`config.mk`:
```
export PLATFORM = asap7
export DESIGN_NAME = cpu_controller
export DESIGN_NICKNAME = d
export VERILOG_FILES = /design/src/rtl/cpu_controller.sv
export SDC_FILE = /design/constraint.sdc
export NUM_CORES = 1
export LEC_CHECK = 0
export ABC_AREA = 1
export BUFFER_PORTS_ARGS = -buffer_cell BUFx2_ASAP7_75t_R
export CAP_MARGIN = 20
export CORE_AREA = 0.8 0.8 4.9 5.1
export CORNER = BC
export CTS_CLUSTER_DIAMETER = 25
export DETAILED_ROUTE_END_ITERATION = 7
export DIE_AREA = 0 0 5.7 5.9
export PLACE_DENSITY = 0.69
export SYNTH_ARGS = -nofsm -noshare
export SYNTH_HDL_FRONTEND = slang
export SYNTH_SLANG_ARGS = --single-unit
```
`constraint.sdc`:
```
# times in ps, capacitances in fF
create_clock -name clk -period 140 [get_ports clk]
set_clock_uncertainty 15 [all_clocks]
set_input_delay 28 -clock clk [delete_from_list [all_inputs] [get_ports clk]]
set_output_delay 28 -clock clk [all_outputs]
set_load 5 [all_outputs]
```
`src/rtl/cpu_controller.sv`:
```
// Eight-phase fetch/decode/execute sequencer for the 5-bit-address RISC CPU.
// State is a phase counter plus a sticky halted flag; all strobes are a combinational decode.
module cpu_controller (
    input  logic       clk,
    input  logic       rst_n,
    input  logic [2:0] opcode,
    input  logic       zero,
    output logic       sel,
    output logic       rd,
    output logic       ld_ir,
    output logic       halt,
    output logic       inc_pc,
    output logic       ld_ac,
    output logic       ld_pc,
    output logic       wr,
    output logic       data_e,
    output logic [2:0] phase
);

    typedef enum logic [2:0] {
        PhInstAddr  = 3'd0,
        PhInstFetch = 3'd1,
        PhInstLoad  = 3'd2,
        PhIdle      = 3'd3,
        PhOpAddr    = 3'd4,
        PhOpFetch   = 3'd5,
        PhAluOp     = 3'd6,
        PhStore     = 3'd7
    } phase_e;

    typedef enum logic [2:0] {
        OpHlt = 3'd0,
        OpSkz = 3'd1,
        OpAdd = 3'd2,
        OpAnd = 3'd3,
        OpXor = 3'd4,
        OpLda = 3'd5,
        OpSto = 3'd6,
        OpJmp = 3'd7
    } opcode_e;

    phase_e  phase_q, phase_d;
    logic    halted_q, halted_d;
    opcode_e op;
    logic    is_aluop;

    assign op       = opcode_e'(opcode);
    assign is_aluop = (op == OpAdd) || (op == OpAnd) || (op == OpXor) || (op == OpLda);

    always_ff @(posedge clk or negedge rst_n) begin
        if (!rst_n) begin
            phase_q  <= PhInstAddr;
            halted_q <= 1'b0;
        end else begin
            phase_q  <= phase_d;
            halted_q <= halted_d;
        end
    end

    // HLT in phase 4 freezes the counter at phase 4; only reset leaves the halted state.
    always_comb begin
        phase_d  = phase_q;
        halted_d = halted_q;
        if (!halted_q) begin
            if (phase_q == PhOpAddr && op == OpHlt) begin
                halted_d = 1'b1;
            end else begin
                phase_d = phase_e'(phase_q + 3'd1);
            end
        end
    end

    always_comb begin
        sel    = 1'b0;
        rd     = 1'b0;
        ld_ir  = 1'b0;
        halt   = 1'b0;
        inc_pc = 1'b0;
        ld_ac  = 1'b0;
        ld_pc  = 1'b0;
        wr     = 1'b0;
        data_e = 1'b0;
        if (halted_q) begin
            halt = 1'b1;
        end else begin
            unique case (phase_q)
                PhInstAddr: begin
                    sel = 1'b1;
                end
                PhInstFetch: begin
                    sel = 1'b1;
                    rd  = 1'b1;
                end
                PhInstLoad, PhIdle: begin
                    sel   = 1'b1;
                    rd    = 1'b1;
                    ld_ir = 1'b1;
                end
                PhOpAddr: begin
                    if (op == OpHlt) begin
                        halt = 1'b1;
                    end else begin
                        inc_pc = 1'b1;
                    end
                end
                PhOpFetch: begin
                    rd = is_aluop;
                end
                PhAluOp: begin
                    rd     = is_aluop;
                    inc_pc = (op == OpSkz) && zero;
                    ld_pc  = (op == OpJmp);
                    data_e = (op == OpSto);
                end
                PhStore: begin
                    rd     = is_aluop;
                    ld_ac  = is_aluop;
                    ld_pc  = (op == OpJmp);
                    wr     = (op == OpSto);
                    data_e = (op == OpSto);
                end
                default: ;
            endcase
        end
    end

    assign phase = phase_q;

    // STO never reads, so the memory is never driven and sampled in the same cycle.
    assert property (@(posedge clk) disable iff (!rst_n) !(wr && rd));

endmodule

```
==> metrics.cfg, run 1 <==
[setup_path]
cp_data_required_time_ps=97
end_kind=output port
path_cells=INVx4, NAND2x2, NOR2x1, AND4x2, BUFx6f
cp_max_fo=3
crit_arrival_ps=147
path_buf_inv=2
critPathTopFamily=flip-flops
max_stage_delay_ps=49
criticalPathCategory=flip-flop to output port
cp_slowest_cell=DFFASRHQNx1
worstSetupStartpointType=flip-flop

[timing]
rsz0062_at_grt=true
post-route-period-util=1.36
hold_slack_ps=5.67
fin_ws_ps=-50.3
maxSlewViolCount=0
setup_viol=15
max-slew-margin-rel=0.899
finalHoldViolCount=0
period_minus_slack_ps=190
worst_pin_slew_ps=32.4
max_freq_mhz=5260

[synth]
ys_warn_count=1
syn_area_um2=5.82
avgSynthCellArea_um2=0.121
syn_inst=48
synthTopCellsByArea=DFFASRHQNx1 26%, NAND2x1 14%, NOR2x1 11%, AND3x1 6.0%, AOI21x1 6.0%
yosysUniqueCellTypes=21
ys_seq_area_frac=0.261
ys_ff_latch=4
synth_top_area_cell=DFFASRHQNx1
synth_top_area_frac=0.261

[global_route]
grt_max_degree=7
grt_pass1_wl_um=204
track_usage=0.0462
overflow=0
grt_pass1_vias=564

[clock_network]
clock_latency_ps=25
ctsRootBufferMaster=BUFx2
cts_buffers=3
cts_tree=done
h-tree-depth=1
clock_sinks=4
clock_path_buffers=2
cts.clk_slew.worst_paths_ps=7

[place]
dp_hpwl_um=94.5
place_inst=109
post-place-ws_ps=-26.9
routabilityCongestion=0.458
io_buffers=17

[final_layout]
diodes=0
final_cells=119
mostFrequentLayoutCells=24 x BUFx3, 10 x BUFx2, 8 x NAND2x1
fin_nets=97
area_growth_syn_to_layout_pct=81.2
drive_gt1_frac=0.584
final_common_cell=BUFx3

[power]
p_leak_nw=8.42
ir_worst_vdd_uv=2350
power_density_mw_per_mm2=8900

[detailed_routing]
first_pass_iters=2
drtAntennaViolNets=0
vias_per_cell=4.47
route.vias.total=532
drc=0
post_drt_wl_per_cell_um=0.983
drt_wl_total_um=117
drt-initial-drc-count=3

[run]
max-cap-violations=0

[floorplanning]
pin_count=18
die_height_um=5.90
row_count=15
initial_utilization=0.355
die-width_um=5.70
die-area_um2=33.6
design.core.area_um2=16.4

[worst_hold_path]
hp-class=input pin to asynchronous set/reset pin

[outcome]
status=complete, but fails checks
violations=negative setup slack

[cells by family (layout without fill, tap and decap cells)]
kind of cell,after synthesis,count (layout),share of synthesized area
and+or+nand+nor,26,26,0.451
other,1,4,0.00752
AOI/OAI and AO/OA,5,5,0.110
xor gates and xnor gates,2,2,0.0576
buffers and inverters,10,48,0.113
DFF,4,4,0.261
[metal layers]
metal | vias to the layer above | track usage | part of all wire | wire length (µm)
M1 | 223 | - | - | -
M2 | 266 | 0.0804 | 0.32 | 38
M3 | 29 | 0.103 | 0.50 | 59
M4 | 14 | 0.0135 | 0.094 | 11
M5 | 0 | 0.0289 | 0.068 | 8
M6 | 0 | 0 | 0 | 0
M7 | - | 0 | 0 | 0
[tightest hold or removal path, delay by kind of cell]
family	cells	cell delay [ps]
buf+inv	3	38
[sequential cells by signal (all words and copies together) (netlist names)]
register and flops:
phase 3, halted_q 1
[synthesized netlist by cell type (all sizes together)]
| master | number |
|---|---|
| NOR2 | 7 |
| DFFASRHQN | 4 |
| NAND3 | 1 |
| AND3 | 4 |
| AOI21 | 3 |
| NAND2 | 10 |
| AND4 | 1 |
| TIEHI | 1 |
| AND2 | 1 |
| BUF | 2 |
| OAI21 | 1 |
| NOR3 | 1 |
| XOR2 | 2 |
| INV | 8 |
| OR3 | 1 |
| AOI211 | 1 |
[power by group]
group	leakage [nW]	total, mW	switching (mW)	internal (mW)
registers	0.491	0.0337	0	0.0337
logic	7.80	0.0151	0.00836	0.00672
clock network	0.130	0.0450	0.0168	0.0282
total	8.42	0.0938	0.0251	0.0686
[final timing paths]
kind	start	slack (ps)	endpoint	cells past startpoint
max	phase[2]$_DFFE_PN0P_	-50	ld_ac	5
min	rst_n	6	phase[0]$_DFFE_PN0P_	3
max reg2reg	phase[1]$_DFFE_PN0P_	-25	phase[0]$_DFFE_PN0P_	6
min reg2reg	halted_q$_DFF_PN0_	45	halted_q$_DFF_PN0_	2
max in group asynchronous	rst_n	93	phase[1]$_DFFE_PN0P_	3
min in group clk	opcode[2]	20	halted_q$_DFF_PN0_	4
[through the flow]
stage	power (mW)	util	cell area, µm²	setup TNS (ps)
floorplan	0.0394	-	6.15	-293
global placement	0.0479	0.563	9.23	-215
detailed placement	0.0479	0.563	9.23	-227
CTS	0.0941	0.636	10.4	-516
global route	0.0981	0.643	10.5	-574
finish	0.0938	0.643	10.5	-514
[final cells by class]
type,instances,area [µm²]
tap,30,0.875
clock buffer,3,0.219
fill,83,5.86
sequential,4,1.52
multi-input combinational,33,3.86
timing repair buffer,37,3.43
tie,4,0.175
inverter,8,0.467
[repair_timing]
item,in CTS,in global routing
pin swaps,10,2
hold buffers,2,0
setup endpoints to repair,15,15
resized for setup,23,1
hold endpoints to repair,4,0
setup buffers,4,1
No activity file was read; power rests on OpenSTA's default activity.
==> run 2: changes to the inputs <==
- ABC_AREA: 1 -> unset
- CTS_CLUSTER_SIZE: unset -> 30
- PLACE_DENSITY: 0.69 -> 0.59
==> run 2 against run 1 <==
The run still ends with negative setup slack unresolved. First-iteration DRC count grew to 2.7 times the previous value. Register-to-register slack better by 12 ps. Non-clock buffer count is 3 lower. Synthesized cell count is 31% lower. Critical path depth is 1 lower. Sequential share of layout area is 1.2 points higher. Critical endpoint is now data_e. Highest routed layer unchanged.
==> metrics.cfg, run 2 <==
[final_layout]
multiInputGateArea_um2=2.86  ; -26%
final_area_um2=9.75  ; -7.5%
drive_gt1_frac=0.792  ; +0.207
final_core_util=0.595  ; -0.0480
fin_nets=80  ; -18%
ff_latch_area_um2=1.52  ; unchanged
diodes=0  ; unchanged
largest_register_ffs=3  ; unchanged
final_common_cell=BUFx6f
nFillCells=88  ; +6.0%
area_growth_syn_to_layout_pct=124
mostFrequentLayoutCells=16 x BUFx6f, 11 x BUFx2, 10 x BUFx3

[detailed_routing]
drt_wl_total_um=97  ; -17%
post_drt_wl_per_cell_um=0.951  ; -3.3%
drtAntennaViolNets=0  ; unchanged
vias_per_cell=4.15  ; -7.2%
drc=0  ; unchanged
drt-initial-drc-count=8  ; +5
first_pass_iters=3  ; +1
route.vias.total=423  ; -20%

[timing]
setup_viol=15  ; unchanged
max_freq_mhz=5230  ; -0.55%
max-slew-margin-rel=0.898  ; -0.00108
fin_ws_ps=-51.3  ; -1.05 ps
worst_pin_slew_ps=32.7  ; +0.346 ps
maxSlewViolCount=0  ; unchanged
hold_slack_ps=4.53  ; -1.14 ps
rsz0062_at_grt=true
setup_tns_ps=-502  ; +12.0 ps
finalHoldViolCount=0  ; unchanged
period_minus_slack_ps=191  ; +1.05 ps
post-route-period-util=1.37  ; +0.00750

[global_route]
grt_max_degree=6  ; -1
grt.m4_usage=0.0148  ; +0.00123
grt_pass1_wl_um=172  ; -16%
grt_pass1_vias=477  ; -15%
overflow=0  ; unchanged
grt_util_m3=0.0809  ; -0.0217
use_m2=0.0726  ; -0.00785
track_usage=0.0403  ; -0.00594
grt-busiest-layer=M3

[setup_path]
worstSetupStartpointType=flip-flop
max_stage_delay_ps=47  ; -2 ps
path_cells=INVx3, AND3x4, AND4x2, BUFx6f
cp_slowest_cell=DFFASRHQNx1
cp_data_required_time_ps=97  ; about the same
criticalPathCategory=flip-flop to output port
end_kind=output port
cp_max_fo=4  ; +1
crit_arrival_ps=148  ; about the same

[synth]
synth_top_area_cell=DFFASRHQNx1
synth_top_area_frac=0.348  ; +0.0872
ys_async_sr_fraction=1.00  ; unchanged
ys_warn_count=1  ; unchanged
yosysUniqueCellTypes=18  ; -14%
ys_ff_latch=4  ; unchanged
yosys_most_used_dff=DFFASRHQNx1
syn_area_um2=4.36  ; -25%
yosys.cell_count.top_type=DFFASRHQNx1
ys_top_cells_by_count=4 x DFFASRHQNx1, 3 x AND2x2, 3 x INVx3
ys_seq_area_frac=0.348  ; +0.0872
avgSynthCellArea_um2=0.132  ; +9.0%
syn_inst=33  ; -31%
synthTopCellsByArea=DFFASRHQNx1 35%, XNOR2x2 7.4%, AND2x2 6.0%, AND4x2 5.4%, AND5x1 5.4%

[place]
dp_hpwl_um=83.2  ; -12%
routabilityCongestion=0.458  ; unchanged
io_buffers=17  ; unchanged
post_dp_cell_area_um2=7.96  ; -14%

[floorplanning]
die-width_um=5.70  ; unchanged
design.core.area_um2=16.4  ; unchanged
die_height_um=5.90  ; unchanged
pin_count=18  ; unchanged
die-area_um2=33.6  ; unchanged
initial_utilization=0.266  ; -0.0889
row_count=15  ; unchanged

[power]
ir_worst_vdd_uv=2360  ; +0.39%
p_leak_nw=8.18  ; -2.8%
power_density_mw_per_mm2=8800  ; -1.1%

[clock_network]
cts_buffers=3  ; unchanged
clock_path_buffers=2  ; unchanged
h-tree-depth=1  ; unchanged
ctsRootBufferMaster=BUFx2
cts.clk_slew.worst_paths_ps=7  ; about the same
cts_tree=done
clock_latency_ps=25  ; about the same
clock_sinks=4  ; unchanged

[outcome]
violations=negative setup slack
status=complete, but fails checks

[run]
max-cap-violations=0  ; unchanged

[worst_hold_path]
hp-class=input pin to asynchronous set/reset pin

run 2: cell count changes in the layout (fill, tap and decap cells not counted), sizes merged, moves of 3 or more:
cell,previous run,this run
AND2,1,4
AOI21,3,0
BUF,40,37
NAND2,10,1
INV,8,5
NOR2,7,1
run 2: metrics by stage:
stage	total power [mW]	cells	setup WS, ps
final	0.0858	102	-51.3
after detailed placement	0.0404	94	-33.4
after CTS	0.0865	100	-51.5
after global placement	0.0402	94	-32.4
after global routing	0.0907	102	-56.3
after floorplan	0.0316	36	-24.5
run 2: layout make-up:
class	count	area share
repair buffers	34	0.389
multi-input cells	22	0.293
flip-flops and latches	4	0.155
well taps	30	0.0897
inverters	5	0.0329
clock buffers	3	0.0224
tie cells	4	0.0179
run 2: logic make-up (layout without fill, tap and decap cells):
family,after synthesis,after routing,share of synthesized area
AOI/OAI and AO/OA,4,4,0.0870
xor gates and xnor gates,3,3,0.110
buffers and inverters,6,42,0.0970
DFF,4,4,0.348
other,1,4,0.0100
and+or+nand+nor,15,15,0.348
run 2: critical path, delay by kind of cell, from the launching register on:
kind | cells | cell delay [ps]
flops | 1 | 47
simple gates | 2 | 48
buf+inv | 2 | 26
run 2: per-layer routing:
layer	wire length (µm)	share of wire	vias up
M1	-	-	186
M2	35	0.36	202
M3	47	0.48	22
M4	7	0.072	13
M5	7	0.072	0
M6	0	0	0
M7	0	0	-
run 2: final timing paths:
kind                                            from  cells after the start  slack (ps)                    to
worst max-delay path            phase[1]$_DFFE_PN0P_                      4         -51                data_e
worst min-delay path                           rst_n                      3           5  phase[1]$_DFFE_PN0P_
worst max register to register    halted_q$_DFF_PN0_                      5         -14  phase[2]$_DFFE_PN0P_
worst min register to register  phase[2]$_DFFE_PN0P_                      2          45    halted_q$_DFF_PN0_
max in group asynchronous                      rst_n                      3          95  phase[0]$_DFFE_PN0P_
min in group clk                           opcode[0]                      4          24    halted_q$_DFF_PN0_
run 2: power by group:
part | internal [mW] | total [mW] | switching, mW
clock | 0.0282 | 0.0447 | 0.0165
combinational | 0.00749 | 0.0143 | 0.00683
sequential | 0.0268 | 0.0268 | 0
run 2: what timing repair did:
action	in CTS	in global routing
hold buffers	2	0
hold endpoints to repair	4	0
pin swaps	5	1
setup buffers	1	2
gates resized for setup	31	11
setup endpoints to repair	15	15
==> run 3: changes to the inputs <==
- BUFFER_PORTS_ARGS: -buffer_cell BUFx2_ASAP7_75t_R -> -buffer_cell BUFx3_ASAP7_75t_R
==> run 3 against run 2 <==
The run still ends with negative setup slack unresolved. Wire length rose by 6.2%. Global-route usage rose by 0.18 points. Core utilization fell by 0.98 points. Critical path depth did not move. Die area did not move. Cell count fell by 2.0%. Largest power group unchanged. Register-to-register slack improved by 10 ps. Clock power fell by 2%. Sequential share of layout area rose by 0.26 points. Non-clock buffer count fell by 2. Final area fell by 1.6%. Worst setup slack improved by 0.94 ps.
==> metrics.cfg, run 3 (synthesis results as in run 2) <==
[outcome]
violations=negative setup slack
status=complete, but fails checks

[setup_path]
end_kind=output port
crit_arrival_ps=147  ; about the same
criticalPathCategory=flip-flop to output port
worstSetupStartpointType=flip-flop
cp_max_fo=4  ; unchanged
cp_data_required_time_ps=97  ; about the same

[detailed_routing]
drt_wl_total_um=103  ; +6.2%
first_pass_iters=2  ; -1
drt-initial-drc-count=4  ; -4
post_drt_wl_per_cell_um=1.03  ; +8.3%
drc=0  ; unchanged
drtAntennaViolNets=0  ; unchanged
route.vias.total=424  ; +0.24%
vias_per_cell=4.24  ; +2.2%

[final_layout]
multiInputGateArea_um2=2.80  ; -2.0%
largest_register_ffs=3  ; unchanged
ff_latch_area_um2=1.52  ; unchanged
final_common_cell=BUFx6f
drive_gt1_frac=0.771  ; -0.0202
fin_nets=78  ; -2.5%
diodes=0  ; unchanged
area_growth_syn_to_layout_pct=120
nFillCells=91  ; +3.4%
final_core_util=0.585  ; -0.00978
final_area_um2=9.59  ; -1.6%
mostFrequentLayoutCells=16 x BUFx6f, 14 x BUFx3, 5 x BUFx2

[global_route]
grt_pass1_wl_um=182  ; +5.8%
grt_pass1_vias=458  ; -4.0%
overflow=0  ; unchanged
grt_max_degree=6  ; unchanged
track_usage=0.0421  ; +0.00179

[floorplanning]
row_count=15  ; unchanged
die_height_um=5.90  ; unchanged
pin_count=18  ; unchanged
die-area_um2=33.6  ; unchanged
design.core.area_um2=16.4  ; unchanged
initial_utilization=0.266  ; unchanged
die-width_um=5.70  ; unchanged

[clock_network]
ctsRootBufferMaster=BUFx2
clock_path_buffers=2  ; unchanged
h-tree-depth=1  ; unchanged
cts_buffers=3  ; unchanged
clock_sinks=4  ; unchanged
cts.clk_slew.worst_paths_ps=7  ; about the same
clock_latency_ps=24  ; about the same
cts_tree=done

[timing]
rsz0062_at_grt=true
fin_ws_ps=-50.4  ; +0.936 ps
maxSlewViolCount=0  ; unchanged
max_freq_mhz=5250  ; +0.49%
max-slew-margin-rel=0.889  ; -0.00870
setup_viol=14  ; -1
worst_pin_slew_ps=35.5  ; +2.78 ps
finalHoldViolCount=0  ; unchanged
post-route-period-util=1.36  ; -0.00669
period_minus_slack_ps=190  ; -0.936 ps

[power]
ir_worst_vdd_uv=2630  ; +11%
power_density_mw_per_mm2=9060  ; +3.0%
p_total_uw=86.9  ; +1.3%
p_leak_nw=7.89  ; -3.5%

[place]
routabilityCongestion=0.458  ; unchanged
io_buffers=17  ; unchanged
dp_hpwl_um=87.3  ; +4.9%
post_dp_cell_area_um2=8.18  ; +2.7%
post-place-ws_ps=-29.4  ; +3.96 ps

[run]
max-cap-violations=0  ; unchanged

[worst_hold_path]
hp-class=input pin to asynchronous set/reset pin

==> run 3: cell types whose count changed in the layout (fill, tap and decap cells not counted) <==
cell and change:
BUFx2 -6, AND2x2 +1, BUFx3 +4, INVx2 -1
AND2x4 -1, INVx1 +1
==> run 3: repair_timing <==
action                                 CTS  global route
pin swaps                                4             1
setup buffers                            1             1
resized for setup                       27             1
endpoints found under the hold margin    4             0
setup endpoints to repair               14            15
hold buffers                             2             0
==> run 3: worst max-delay path: stages (launching register included) <==
cell and delay, ps:
DFFASRHQNx1 51, INVx3 10, AND3x4 21, AND4x2 25
BUFx6f 14
==> run 3: layout make-up <==
cell class | instances | area share
Sequential cell | 4 | 0.158
Clock buffer | 3 | 0.0228
Inverter | 5 | 0.0319
Tap cell | 30 | 0.0912
Multi-Input combinational cell | 22 | 0.292
Timing Repair Buffer | 32 | 0.386
Tie cell | 4 | 0.0182
==> run 3: worst paths after layout <==
path                                 startpoint                   end  slack (ps)  depth (start not counted)
setup / recovery           phase[2]$_DFFE_PN0P_                 ld_pc         -50                          4
hold / removal                            rst_n    halted_q$_DFF_PN0_           5                          3
setup reg to reg             halted_q$_DFF_PN0_  phase[2]$_DFFE_PN0P_          -3                          4
hold reg to reg            phase[2]$_DFFE_PN0P_    halted_q$_DFF_PN0_          46                          2
max in group asynchronous                 rst_n  phase[2]$_DFFE_PN0P_          94                          3
min in group clk                      opcode[1]    halted_q$_DFF_PN0_          22                          4
==> run 3: metal layers <==
layer	global-route usage	wire length (µm)	share of wire	up-vias
M7	0	0	0	-
M1	-	-	-	182
M3	0.0838	49	0.48	20
M6	0	0	0	0
M2	0.0783	39	0.38	211
M4	0.0172	6	0.058	11
M5	0.0276	8	0.078	0
==> run 3: power by group <==
part | leakage [nW] | internal (mW) | total, mW | switching, mW
clock | 0.130 | 0.0282 | 0.0439 | 0.0157
sequential | 0.428 | 0.0268 | 0.0268 | 0
combinational | 7.34 | 0.00920 | 0.0162 | 0.00700
==> run 3: through the flow <==
stage | hold WS [ps] | setup TNS [ps] | cells
after floorplan | -3.90 | -160 | 36
after global placement | 6.69 | -191 | 93
after detailed placement | 6.84 | -195 | 93
after CTS | 4.75 | -467 | 99
after global routing | 4.97 | -526 | 100
final | 4.55 | -466 | 100
